## config.mk

```make
export PLATFORM = ihp-sg13g2
export DESIGN_NAME = register_write_arbiter
export DESIGN_NICKNAME = d
export VERILOG_FILES = /design/src/rtl/register_write_arbiter.sv
export SDC_FILE = /design/constraint.sdc
export NUM_CORES = 1
export LEC_CHECK = 0
export BUFFER_PORTS_ARGS = -buffer_cell sg13g2_buf_2
export CORE_UTILIZATION = 48
export CTS_CLUSTER_SIZE = 5
export DETAILED_ROUTE_END_ITERATION = 7
export PLACE_DENSITY_LB_ADDON = 0.3
export SYNTH_ARGS = -nofsm -noshare
export SYNTH_HDL_FRONTEND = slang
export SYNTH_SLANG_ARGS = --single-unit
```

## constraint.sdc

```tcl
create_clock -name CLK -period 1.7 [get_ports CLK]
set_clock_uncertainty 0.1 [all_clocks]
set_input_delay 0.17 -clock CLK [delete_from_list [all_inputs] [get_ports CLK]]
set_output_delay 0.17 -clock CLK [all_outputs]
set_load 0.01 [all_outputs]
```

## src/rtl/register_write_arbiter.sv

```systemverilog
// Register-bank write-port arbiter: round-robin grant among NUM_REQ writeback
// sources, combinational one-hot GNT, registered WRITE/WR_ADDR/WR_DATA, and a
// LOCKED mode that keeps the port on one owner for multi-register bursts.
module register_write_arbiter #(
  parameter int DATA_SIZE = 32,
  parameter int ADDR_SIZE = 4,
  parameter int NUM_REQ   = 3
) (
  input  logic                           CLK,
  input  logic                           RST,
  input  logic [NUM_REQ-1:0]             REQ,
  input  logic [NUM_REQ-1:0]             LOCK,
  input  logic [NUM_REQ*ADDR_SIZE-1:0]   REQ_ADDR,
  input  logic [NUM_REQ*DATA_SIZE-1:0]   REQ_DATA,
  input  logic                           HOLD,
  output logic [NUM_REQ-1:0]             GNT,
  output logic                           WRITE,
  output logic [ADDR_SIZE-1:0]           WR_ADDR,
  output logic [DATA_SIZE-1:0]           WR_DATA,
  output logic                           BUSY
);

  localparam int PW = (NUM_REQ > 1) ? $clog2(NUM_REQ) : 1;

  typedef enum logic {S_IDLE, S_LOCKED} state_e;

  state_e                 state_q;
  logic [PW-1:0]          ptr_q, owner_q;
  logic                   write_q, busy_q;
  logic [ADDR_SIZE-1:0]   wr_addr_q;
  logic [DATA_SIZE-1:0]   wr_data_q;

  logic [PW-1:0]          win_idx, gnt_idx;
  logic                   win_vld, gnt_vld;
  logic [PW:0]            sum;
  logic [PW-1:0]          idx;

  // Successor of a requester index, wrapping at NUM_REQ-1.
  function automatic logic [PW-1:0] nxt(input logic [PW-1:0] i);
    return (i == PW'(NUM_REQ - 1)) ? '0 : i + 1'b1;
  endfunction

  // Round-robin search: first set REQ bit at or above ptr_q, wrapping.
  always_comb begin
    win_vld = 1'b0;
    win_idx = '0;
    sum     = '0;
    idx     = '0;
    for (int k = 0; k < NUM_REQ; k++) begin
      sum = {1'b0, ptr_q} + (PW+1)'(k);
      if (sum >= (PW+1)'(NUM_REQ)) sum = sum - (PW+1)'(NUM_REQ);
      idx = sum[PW-1:0];
      if (!win_vld && REQ[idx]) begin
        win_vld = 1'b1;
        win_idx = idx;
      end
    end
  end

  // Grant: owner only while locked, round-robin winner otherwise; HOLD and reset block all.
  always_comb begin
    GNT     = '0;
    gnt_vld = 1'b0;
    gnt_idx = win_idx;
    if (RST && !HOLD) begin
      if (state_q == S_LOCKED) begin
        gnt_idx = owner_q;
        gnt_vld = REQ[owner_q];
      end else begin
        gnt_vld = win_vld;
      end
    end
    if (gnt_vld) GNT[gnt_idx] = 1'b1;
  end

  // FSM plus registered write port; reset drops any lock and pending write.
  always_ff @(posedge CLK or negedge RST) begin
    if (!RST) begin
      state_q   <= S_IDLE;
      ptr_q     <= '0;
      owner_q   <= '0;
      write_q   <= 1'b0;
      busy_q    <= 1'b0;
      wr_addr_q <= '0;
      wr_data_q <= '0;
    end else begin
      write_q <= gnt_vld;
      if (gnt_vld) begin
        wr_addr_q <= REQ_ADDR[gnt_idx*ADDR_SIZE +: ADDR_SIZE];
        wr_data_q <= REQ_DATA[gnt_idx*DATA_SIZE +: DATA_SIZE];
      end
      case (state_q)
        S_IDLE: begin
          if (gnt_vld) begin
            ptr_q <= nxt(gnt_idx);
            if (LOCK[gnt_idx]) begin
              state_q <= S_LOCKED;
              owner_q <= gnt_idx;
              busy_q  <= 1'b1;
            end
          end
        end
        S_LOCKED: begin
          // Leave once the owner drops LOCK, either on a granted write or
          // when it has no request left; PTR stays frozen until then.
          if (!LOCK[owner_q] && (gnt_vld || !REQ[owner_q])) begin
            state_q <= S_IDLE;
            ptr_q   <= nxt(owner_q);
            busy_q  <= 1'b0;
          end
        end
        default: begin
          state_q <= S_IDLE;
          busy_q  <= 1'b0;
        end
      endcase
    end
  end

  assign WRITE   = write_q;
  assign WR_ADDR = wr_addr_q;
  assign WR_DATA = wr_data_q;
  assign BUSY    = busy_q;

endmodule

```

# After elaboration in Yosys (flattened, before gate mapping)
# Index checks and enable logic that the tools add are counted.
[totals] register_bits=43 latch_bits=0 mem_bits_rw=0 mem_bits_ro=0 inputBits=117 out_inout_bits=41 word_cells=86 mem_count=0
[classes] n_addsub=7 multipliers=0 n_div=0 order_cmp=9 eq_ne=5 n_shift=2 mux=41 bitwise=1 reduce_logical=14
[op_table] operator="variable part select 96 x 8 -> 32 bit" n=1
[op_table] operator="two-way mux 2 bit" n=12
[op_table] operator="two-way mux 1 bit" n=18
[op_table] operator="less-than comparator 2 x 3 -> 1 bit (second input constant)" n=5
[op_table] operator="binary-select mux 1 bit (select 2 bit)" n=6
[op_table] operator="variable part select 12 x 5 -> 4 bit" n=1
[op_table] operator=">= comparator 3 x 2 -> 1 bit (second input constant)" n=2
[op_table] operator="AND reduction 3 bit" n=2
[op_table] operator="subtractor 2 bit (second input constant)" n=3
[op_table] operator="logical AND 1 bit" n=5
[op_table] operator="logical NOT 1 bit" n=5
[op_table] operator="adder 2 x 1 -> 2 bit (second input constant)" n=2
[op_table] operator="== test 2 bit (second input constant)" n=2
[op_table] operator="inequality test 2 bit (second input constant)" n=2
[op_table] operator="case mux 1 bit (2 select lines)" n=2
[op_table] operator="case mux 2 bit (2 select lines)" n=1
[op_table] operator="adder 2 x 1 -> 3 bit (second input constant)" n=1
[op_table] operator="adder 2 x 2 -> 3 bit (second input constant)" n=1
[op_table] operator="two-way mux 3 bit" n=1
[op_table] operator="demux 1 bit (select 2 bit)" n=1
[op_table] operator=">= comparator 2 x 1 -> 1 bit (second input constant)" n=1
[op_table] operator=">= comparator 2 bit (second input constant)" n=1
[op_table] operator="inequality test 2 x 1 -> 1 bit (second input constant)" n=1
[op_table] operator="AND reduction 2 bit" n=1
[op_table] operator="2 further kinds" n=2

# Longest topological paths before layout
# Gate-level depths: netlist of run 1.
[depth] word_depth=18 mapped_depth=10 ltp_nobuf=7

# Worst setup path after synthesis of run 1
# Ideal clock, no wire load.
[synth_path] kind="reg-to-reg" start="reg state_q" end="reg wr_data_q[16] (netlist: WR_DATA[16])" setup_time_ps=127 arrival_time_ps=1112 required_time_ps=1473 setup_slack_ps=361 path_stages_with_launch=9 path_buffers=2 period_less_slack_ps=1339 path_cell_list="dfrbpq_1 -> nand3b_1 -> and3_1 -> a21o_1 -> buf_4 -> a21oi_2 -> buf_8 -> a22oi_1 -> o21ai_1"
[synth_between] elab_chain_len=3 word_cells_on_any_way=5 cone_classes="shift: 1; mux: 4"
[synth_rtl] element="start, declared" line="27" rtl="state_e state_q;"
[synth_rtl] element="start signal, assigned" line="79" rtl="state_q <= S_IDLE;"
[synth_rtl] element="start signal, assigned" line="97" rtl="state_q <= S_LOCKED;"
[synth_rtl] element="start signal, assigned" line="107" rtl="state_q <= S_IDLE;"
[synth_rtl] element="two-way mux 2 bit" line="66" rtl="if (state_q == S_LOCKED) begin"
[synth_rtl] element="two-way mux 2 bit" line="65" rtl="if (RST && !HOLD) begin"
[synth_rtl] element="variable part select 96 x 8 -> 32 bit" line="90" rtl="wr_data_q <= REQ_DATA[gnt_idx*DATA_SIZE +: DATA_SIZE];"
[synth_rtl] element="end signal, assigned" line="90"
[synth_rtl] element="end, declared" line="31" rtl="logic [DATA_SIZE-1:0] wr_data_q;"
# Parallel ways exist; a longest one is shown, timed or not.
# A chain may end at the register's enable or synchronous reset.

# Worst setup path after layout of run 1
[layout_path] start="reg owner_q[0]" end="reg wr_data_q[6] (netlist: WR_DATA[6])"
[layout_between] elab_chain_len=4 word_cells_on_any_way=7 cone_classes="shift: 1; mux: 6"
[layout_rtl] element="start, declared" line="28" rtl="logic [PW-1:0] ptr_q, owner_q;"
[layout_rtl] element="start signal, assigned" line="98" rtl="owner_q <= gnt_idx;"
[layout_rtl] element="parallel branches: the longest is 4 deep, another holds variable part select 96 x 8 -> 32 bit"
# Several ways; the timed one is not identified. The select of a mux whose other input is x is not followed.

==> results of run 1 <==
[flip-flops by register name, summed over array words and instances (netlist names)]
| name | count |
|---|---|
| WRITE | 1 |
| BUSY | 1 |
| ptr_q | 2 |
| WR_DATA | 32 |
| WR_ADDR | 4 |
| owner_q | 2 |
| state_q | 1 |
[layout by cell type (no fill, tap or decap)]
master / count
a21o_1: 3
inv_2: 1
mux2_1: 18
nor3_2: 2
nor4_1: 1
nor4_2: 1
dlygate4sd3_1: 3
and2_1: 15
a22oi_1: 29
buf_4: 9
nand2b_2: 1
dfrbpq_2: 3
buf_1: 39
dfrbpq_1: 40
inv_1: 13
mux2_2: 3
and3_1: 13
buf_2: 164
or2_1: 2
nor3_1: 4
o21ai_1: 26
nand3b_1: 5
nor2b_1: 2
nor2_1: 8
nor2b_2: 1
nand2b_1: 5
a221oi_1: 5
a21oi_1: 20
a21oi_2: 3
nand2_2: 4
nand2_1: 38
nor2_2: 1
nand3_1: 36
[layer usage]
metal   vias up  share of wire (%)  global-route usage, %
Metal3       80                 47                  16.73
Metal1     1582                  -                      -
Metal2     1382                 50                  25.90
Metal4        0                2.7                 0.2213
Metal5        -                  0                      0
[critical path, cell delays in order (launching register included)]
cell,delay [ns]
dfrbpq_2,0.23
mux2_1,0.17
a221oi_1,0.14
nand2b_2,0.16
buf_1,0.14
buf_2,0.15
buf_1,0.18
a22oi_1,0.12
o21ai_1,0.06
[cells in the mapped netlist (all sizes together)]
master,n
a21o,3
a21oi,23
a221oi,5
a22oi,29
and2,15
and3,13
buf,22
dfrbpq,43
inv,9
mux2,21
nand2,42
nand2b,6
nand3,36
nand3b,5
nor2,9
nor2b,3
nor3,6
nor4,2
o21ai,26
or2,2
[kinds of logic after synthesis]
group                  count (synthesis)  share of synthesized area [%]
AOI/OAI and AO/OA                     86                          17.79
and+or+nand+nor                      139                          25.72
buffers and inverters                 31                          6.447
DFF                                   43                          42.29
muxes                                 21                          7.758
[cell type report]
class / count / area [sq um]
Fill cell: 542 / 3250
Multi-Input combinational cell: 246 / 2564
Sequential cell: 43 / 2112
Timing Repair Buffer: 206 / 1820
Clock buffer: 9 / 130.6
Inverter: 9 / 50.80
Clock inverter: 5 / 27.22
[power by group through the flow]
stage / Sequential [mW] / Clock, mW / Combinational, mW
floorplan: 2.22 / 0 / 0.865
global placement: 2.18 / 0 / 1.47
detailed placement: 2.18 / 0 / 1.51
CTS: 2.18 / 0.450 / 1.52
global route: 2.22 / 0.491 / 1.68
finish: 2.18 / 0.440 / 1.52
[path summary, 6_finish.rpt]
kind	from	endpoint	slack (ns)	cells past startpoint
worst min-delay path	REQ_DATA[74]	WR_DATA[10]	0.02	3
worst max register to register	owner_q[0]	WR_DATA[6]	0.11	8
worst min register to register	WR_DATA[23]	WR_DATA[23]	0.20	2
max in group asynchronous	RST	WR_DATA[14]	0.48	5
min in group asynchronous	RST	BUSY	0.23	2
worst max-delay path	owner_q[0]	WR_DATA[6]	0.11	8
[timing repair]
action | CTS | global route
hold buffers | 3 | 0
gates resized for setup | 4 | 2
setup buffers | 0 | 4
pin swaps | 1 | 1
endpoints found under the setup margin | 2 | 5
endpoints found under the hold margin | 3 | 0
cloned | 0 | 0
[through the flow]
stage          hold slack (ns)  cells
3_5_place_dp            0.1877    497
5_1_grt               0.003917    518
6_report               0.02199    518
4_1_cts                0.01485    514
2_1_floorplan           0.1625    320
3_3_place_gp            0.1865    497
==> reports/results.tsv, run 1 <==
metric	value	unit
largest net degree at the start of global routing	9	
area share of the largest cell type after synthesis	42.29	%
I/O Buffers	157	
Hold Vio Cnt, Final	0	
share of cells above drive strength 1	37.26	%
initial drt markers	274	
CP max FO	8	
synthesized instance count	320	
Max Slew Vio Count	0	
Area Growth Syn to Fin	34.56	%
# Taps	0	
final wirelength	14.34	mm
nets	632	
first-pass GRT wire length	21.94	mm
fin crit period	1.592	ns
Seq pwr share	52.6	%
WP data arrival	1.59	ns
GRT overflow	0	
clock root cell	buf_4	
final period utilization	93.66	%
pwr dens	618.4	nW/um^2
register clock-pin slew on the reported worst setup and hold paths	0.05	ns
Avg WL per Cell	27.69	um
DRT Metal2 WL	7.207	mm
Synth Register Bits	43	
Num CTS Buffers	9	
post-synthesis cell type count	29	
Yosys warning count	1	
worst setup margin	0.1078	ns
Peak VDD IR	0.01851	V
Seq/Total Area, Yosys	42.29	%
syn nets	437	
Final Setup Violations	0	
DIE AREA	18740	sq um
Synth area leader	dfrbpq_1	
fmax	628.1	MHz
Placement Cell Area	6450	sq um
hpwl dp	12.05	mm
Worst Hold Class	input pin to flop	
worst setup path class	flop to flop	
total track usage	10.42	%
max-fanout violation count	0	
number of global-route vias before repair	3246	
ANT cells	0	
CTS max path bufs	2	
Metal3 WL	6.747	mm
drt pass-1 iters	4	
Die H	136.9	um
post-route ant nets	0	
via count	3044	
Core Util, Final	67.35	%
die width	136.9	um
status	finished clean	
# rows	26	
logic gate share of total power	36.8	%
Post-Syn Area	4982	sq um
# IOs	158	
initial antenna violation count	0	
Clock power frac	10.6	%
clk sink count	43	
Avg Cell Area, Syn	15.57	sq um
internal power	2.928	mW
TNS Setup	0	ns
Design Power	4.146	mW
CP endpoint kind	flop	
relative slew slack	86.44	%
Synth area leaders	dfrbpq_1 42%, mux2_1 6.6%, nand3_1 6.6%	
initial core utilization	50.05	%
core area	9954	sq um
Psw	1.218	mW
Setup WS pre-CTS	0.06427	ns
WL Metal4	388	um
post-route cell area	6704	sq um
Vias per Instance	5.876	
Slew @ Worst Pin	0.3400	ns
RePlAce Congestion	0.6025	
CTS tree	built	
static leakage	241.5	nW
Switching Fraction	29.37	%
H-tree levels	3	
Residual DRC	0	
Startpoint Class	flop	
Clock Latency Late Sink	0.23	ns
max cap viols	0	
Crit path required time	1.70	ns
(Power assumes the default switching activity.)
==> inputs of run 2 (changes only) <==
--- a/config.mk
+++ b/config.mk
@@ -6,7 +6,7 @@
 export NUM_CORES = 1
 export LEC_CHECK = 0
 export BUFFER_PORTS_ARGS = -buffer_cell sg13g2_buf_2
-export CORE_UTILIZATION = 48
+export CORE_UTILIZATION = 52
 export CTS_CLUSTER_SIZE = 5
 export DETAILED_ROUTE_END_ITERATION = 7
 export PLACE_DENSITY_LB_ADDON = 0.3
==> constraint.sdc (replaced) <==
create_clock -name CLK -period 1.9 [get_ports CLK]
set_clock_uncertainty 0.1 [all_clocks]
set_input_delay 0.19 -clock CLK [delete_from_list [all_inputs] [get_ports CLK]]
set_output_delay 0.19 -clock CLK [all_outputs]
set_load 0.01 [all_outputs]
==> reports/results.tsv, run 2 (synthesis gave the netlist of run 1 again) <==
metric	value	unit
worst setup path class	flop to primary output	
CP max FO	8	
# IOs	158	
CTS max path bufs	2	
Clock Latency Late Sink	0.22	ns
I/O Buffers	157	
Design Power	3.674	mW
hpwl dp	11.52	mm
Hold Path Stages	3	
commonest non-fill, non-tap cell in the layout	buf_2	
Area Growth Syn to Fin	33.07	%
Peak VDD IR	0.006446	V
WL Metal4	415	um
final wirelength	13.75	mm
Metal3 WL	6.179	mm
via count	3056	
initial drt markers	317	
initial core utilization	54.11	%
post-route ant nets	0	
pwr dens	554.2	nW/um^2
Startpoint Class	flop	
H-tree levels	3	
CP most frequent cell	buf_2	
WP data arrival	1.48	ns
fin crit period	1.773	ns
Slew @ Worst Pin	0.3283	ns
GRT overflow	0	
register clock-pin slew on the reported worst setup and hold paths	0.04	ns
DRT Metal2 WL	7.158	mm
max cap viols	0	
Final Setup Violations	0	
TNS Setup	0	ns
first-pass GRT wire length	20.18	mm
Avg WL per Cell	26.86	um
Hold Vio Cnt, Final	0	
slowest CP cell	dfrbpq_1	
RSZ-0062 raised after global routing	true	
WHS	0.02948	ns
clk sink count	43	
final period utilization	93.30	%
core area	9208	sq um
initial antenna violation count	0	
Worst Hold Class	input pin to flop	
Residual DRC	0	
CTS tree	built	
Crit path required time	1.61	ns
# Taps	0	
max FFs per register	32	
RePlAce Congestion	0.5719	
# rows	25	
worst reg2reg path depth	8	
CP endpoint kind	primary output	
max incr delay on CP	0.25	ns
fmax	564.1	MHz
number of global-route vias before repair	3046	
DIE AREA	17660	sq um
drt pass-1 iters	4	
Placed Cells	492	
Max Slew Vio Count	0	
static leakage	205.1	nW
largest net degree at the start of global routing	9	
most frequent cells in the layout	162 x buf_2, 43 x dfrbpq_1, 38 x nand2_1	
Layout Cells excl Fill	512	
clock root cell	buf_4	
nets	626	
Die H	132.9	um
Num CTS Buffers	9	
total track usage	10.24	%
cells along the critical path	nor2b_1, a221oi_1, nand2b_2, buf_2, buf_1, nor2_1, buf_2	
Vias per Instance	5.969	
max-fanout violation count	0	
ANT cells	0	
share of cells above drive strength 1	36.52	%
relative slew slack	86.91	%
status	finished clean	
die width	132.9	um
-- run 2: changes by cell type in the layout (fill, tap and decap cells not counted), sizes merged --
cell	before	now
dlygate4sd3	3	1
buf	212	208
-- run 2: critical path, delay by kind of cell (launching register included) --
family          cells  cell delay [ns]
buf+inv             3             0.42
simple gates        3             0.48
flops               1             0.25
compound gates      1             0.11
-- run 2: area by class of cell --
type                            count  area, sq um
Inverter                            9        50.80
Fill cell                         442         2578
Timing Repair Buffer              200         1755
Clock buffer                        9        130.6
Clock inverter                      5        27.22
Multi-Input combinational cell    246         2560
Sequential cell                    43         2107
-- run 2: worst paths after layout --
check | startpoint | to | slack, ns
setup / recovery | owner_q[1] | GNT[2] | 0.13
hold / removal | REQ_DATA[55] | WR_DATA[23] | 0.03
setup reg to reg | state_q | WR_DATA[22] | 0.23
hold reg to reg | WR_DATA[23] | WR_DATA[23] | 0.21
max in group asynchronous | RST | WR_DATA[23] | 0.64
min in group asynchronous | RST | ptr_q[0] | 0.09
-- run 2: per-layer routing --
layer	GRT usage, %	part of all wire [%]	vias to the layer above
Metal5	0	0	-
Metal4	0.1869	3.0	0
Metal3	15.63	45	77
Metal2	26.51	52	1412
Metal1	-	-	1567
-- run 2: per-stage QoR --
| stage | utilization (%) | setup slack (ns) | area, sq um |
|---|---|---|---|
| 3_5_place_dp | 69.60 | 0.1708 | 6408 |
| 3_3_place_gp | 69.60 | 0.2585 | 6408 |
| 2_1_floorplan | - | 0.5607 | 4982 |
| 4_1_cts | 71.31 | 0.02145 | 6566 |
| 5_1_grt | 72.00 | -0.05927 | 6630 |
| 6_report | 72.00 | 0.1274 | 6630 |
-- run 2: what timing repair did --
action	4_1_cts	5_1_grt
setup buffers	0	5
setup endpoints to repair	0	9
resized for setup	0	3
endpoints found under the hold margin	0	1
hold buffers	0	1
-- run 2: report_power, final --
group          total (mW)  switching [mW]  internal [mW]
clock               0.390           0.208          0.182
sequential           1.94           0.164           1.77
combinational        1.35           0.703          0.643
==> inputs of run 3 (changes only) <==
--- a/config.mk
+++ b/config.mk
@@ -5,8 +5,9 @@
 export SDC_FILE = /design/constraint.sdc
 export NUM_CORES = 1
 export LEC_CHECK = 0
+export ABC_AREA = 1
 export BUFFER_PORTS_ARGS = -buffer_cell sg13g2_buf_2
-export CORE_UTILIZATION = 52
+export CORE_UTILIZATION = 35
 export CTS_CLUSTER_SIZE = 5
 export DETAILED_ROUTE_END_ITERATION = 7
 export PLACE_DENSITY_LB_ADDON = 0.3
==> reports/results.tsv, run 3 <==
metric	value	unit
DIE AREA	21730	sq um
largest net degree at the start of global routing	9	
number of global-route vias before repair	2856	
status	finished clean	
first-pass GRT wire length	19.54	mm
max-fanout violation count	0	
max cap viols	0	
worst reg2reg path depth	15	
pwr dens	699.9	nW/um^2
top_reg_cell synth	dfrbpq_1	
commonest non-fill, non-tap cell in the layout	buf_2	
slowest CP cell	dfrbpq_2	
CTS tree	built	
clk sink count	43	
hold path endpoint	WR_DATA[5]	
synthesized instance count	287	
Slew @ Worst Pin	0.2381	ns
Num CTS Buffers	9	
Clock Latency Late Sink	0.23	ns
cells along the critical path	buf_2, xor2_1, nor2_1, nor2_2, nand2_2, nor2_2, nor2_2, nand3_1, nand2_2, buf_2, nand2_2, nor2_2, buf_2	
hpwl dp	11.09	mm
Startpoint Class	flop	
via count	2917	
fmax	528.2	MHz
RSZ-0062 raised after global routing	true	
# rows	29	
ANT cells	0	
relative slew slack	90.50	%
# Taps	0	
CTS max path bufs	2	
R2R setup slack	0.05	ns
CP max FO	6	
FF-to-FF Start	ptr_q[1]	
Peak VDD IR	0.009219	V
Crit path required time	1.61	ns
Hold Path Origin	REQ_DATA[37]	
GRT overflow	0	
initial core utilization	36.07	%
Synth Register Bits	43	
worst setup path class	flop to primary output	
drt pass-1 iters	5	
WP data arrival	1.60	ns
CP endpoint kind	primary output	
nets	623	
Final Setup Violations	0	
CP most frequent cell	nor2_2	
Core Util, Final	51.03	%
Residual DRC	0	
CP top delay family	simple AND/OR/NAND/NOR gates	
share of cells above drive strength 1	39.49	%
Synth area leader	dfrbpq_1	
Post-synth top cells	65 x a22oi_1, 49 x nand2_1, 43 x dfrbpq_1, 19 x inv_1, 17 x nor2b_1	
die width	147.4	um
final wirelength	13.88	mm
final period utilization	99.64	%
initial drt markers	192	
Seq/Total Area, Yosys	47.67	%
clock root cell	buf_4	
Hold Vio Cnt, Final	0	
max incr delay on CP	0.22	ns
total track usage	8.048	%
WHS	0.05384	ns
most frequent cells in the layout	166 x buf_2, 65 x a22oi_1, 56 x buf_1	
Area Growth Syn to Fin	41.49	%
Max Slew Vio Count	0	
max FFs per register	32	
WL Metal4	643	um
post-route ant nets	0	
RePlAce Congestion	0.5529	
Avg Cell Area, Syn	15.41	sq um
post-synthesis cell type count	22	
Synth area leaders	dfrbpq_1 48%, a22oi_1 16%, nand2_1 8.0%	
Hold Path Stages	3	
I/O Buffers	157	
count leader, synth	a22oi_1	
Hold-fix buffers, CTS	0	
Yosys warning count	1	
initial antenna violation count	0	
area share of the largest cell type after synthesis	47.67	%
# IOs	158	
Post-Syn Area	4422	sq um
register clock-pin slew on the reported worst setup and hold paths	0.05	ns
DRT Metal2 WL	7.298	mm
Worst Hold Class	input pin to flop	
static leakage	410.5	nW
Avg WL per Cell	27.26	um
H-tree levels	3	
fin crit period	1.893	ns
Die H	147.4	um
Vias per Instance	5.731	
syn nets	404	
core area	12260	sq um
reg2reg end	WR_DATA[26]	
Metal3 WL	5.918	mm
Buf+Inv Stages, Crit Path	3	
## run 3: changes by cell type in the layout (fill, tap and decap cells not counted), moves of 10 or more
cell / delta
a22oi_1: +36
and2_1: -15
and3_1: -13
buf_1: +19
inv_1: +10
mux2_1: -18
nand3_1: -20
nor2b_1: +14
o21ai_1: -12
## run 3: worst max path at each step
stage                         from           to  slack, ns  cells past startpoint
after floorplan           ptr_q[1]  WR_DATA[13]       0.39                     15
after global placement    ptr_q[1]       GNT[1]       0.09                     11
after detailed placement  ptr_q[1]       GNT[1]       0.02                     14
after CTS                 ptr_q[1]       GNT[1]      0.006                     14
after global routing      ptr_q[1]       GNT[0]      -0.08                     13
final                     ptr_q[1]       GNT[0]      0.007                     13
## run 3: metal layers
layer	part of all wire, %	track usage (%)
Metal5	0.11	0
Metal3	43	12.14
Metal4	4.6	0
Metal2	53	21.12
## run 3: worst min-delay path, delay by kind of cell
kind | cells | cell delay (ns)
compound gates | 1 | 0.05
buf+inv | 1 | 0.05
simple gates | 1 | 0.03
## run 3: layout make-up
cell class / count / area, sq um
clock inverters: 5 / 27.22
repair buffers: 222 / 1912
multi-input cells: 207 / 1941
flip-flops and latches: 43 / 2110
inverters: 23 / 134.3
clock buffers: 9 / 130.6
fillers: 749 / 6004
## run 3: what timing repair did
item | in CTS | in global routing
pin swaps | 3 | 14
gates resized for setup | 6 | 8
setup buffers | 5 | 28
endpoints found under the setup margin | 4 | 38
## run 3: cells by family (layout without fill, tap and decap cells)
family / after synthesis / in the layout / share of synthesized area, %
buffers and inverters: 37 / 259 / 8.950
DFF: 43 / 43 / 47.67
xor gates and xnor gates: 2 / 2 / 0.6569
and+or+nand+nor: 113 / 113 / 21.10
AOI/OAI and AO/OA: 92 / 92 / 21.62
## run 3: power by group
group	internal [mW]	switching (mW)	total [mW]
registers	1.81	0.154	1.96
clock network	0.182	0.213	0.395
logic	0.839	1.18	2.02
total	2.83	1.55	4.38
## run 3: stage by stage
step / setup slack, ns / std cells / power [mW] / instance area [sq um] / setup TNS (ns)
2_1_floorplan: 0.3948 / 287 / 3.117 / 4422 / 0
3_3_place_gp: 0.08991 / 462 / 3.702 / 5815 / 0
3_5_place_dp: 0.01834 / 462 / 3.756 / 5815 / 0
4_1_cts: 0.006485 / 481 / 4.180 / 6024 / 0
5_1_grt: -0.07948 / 509 / 4.676 / 6256 / -0.5564
6_report: 0.006920 / 509 / 4.379 / 6256 / 0
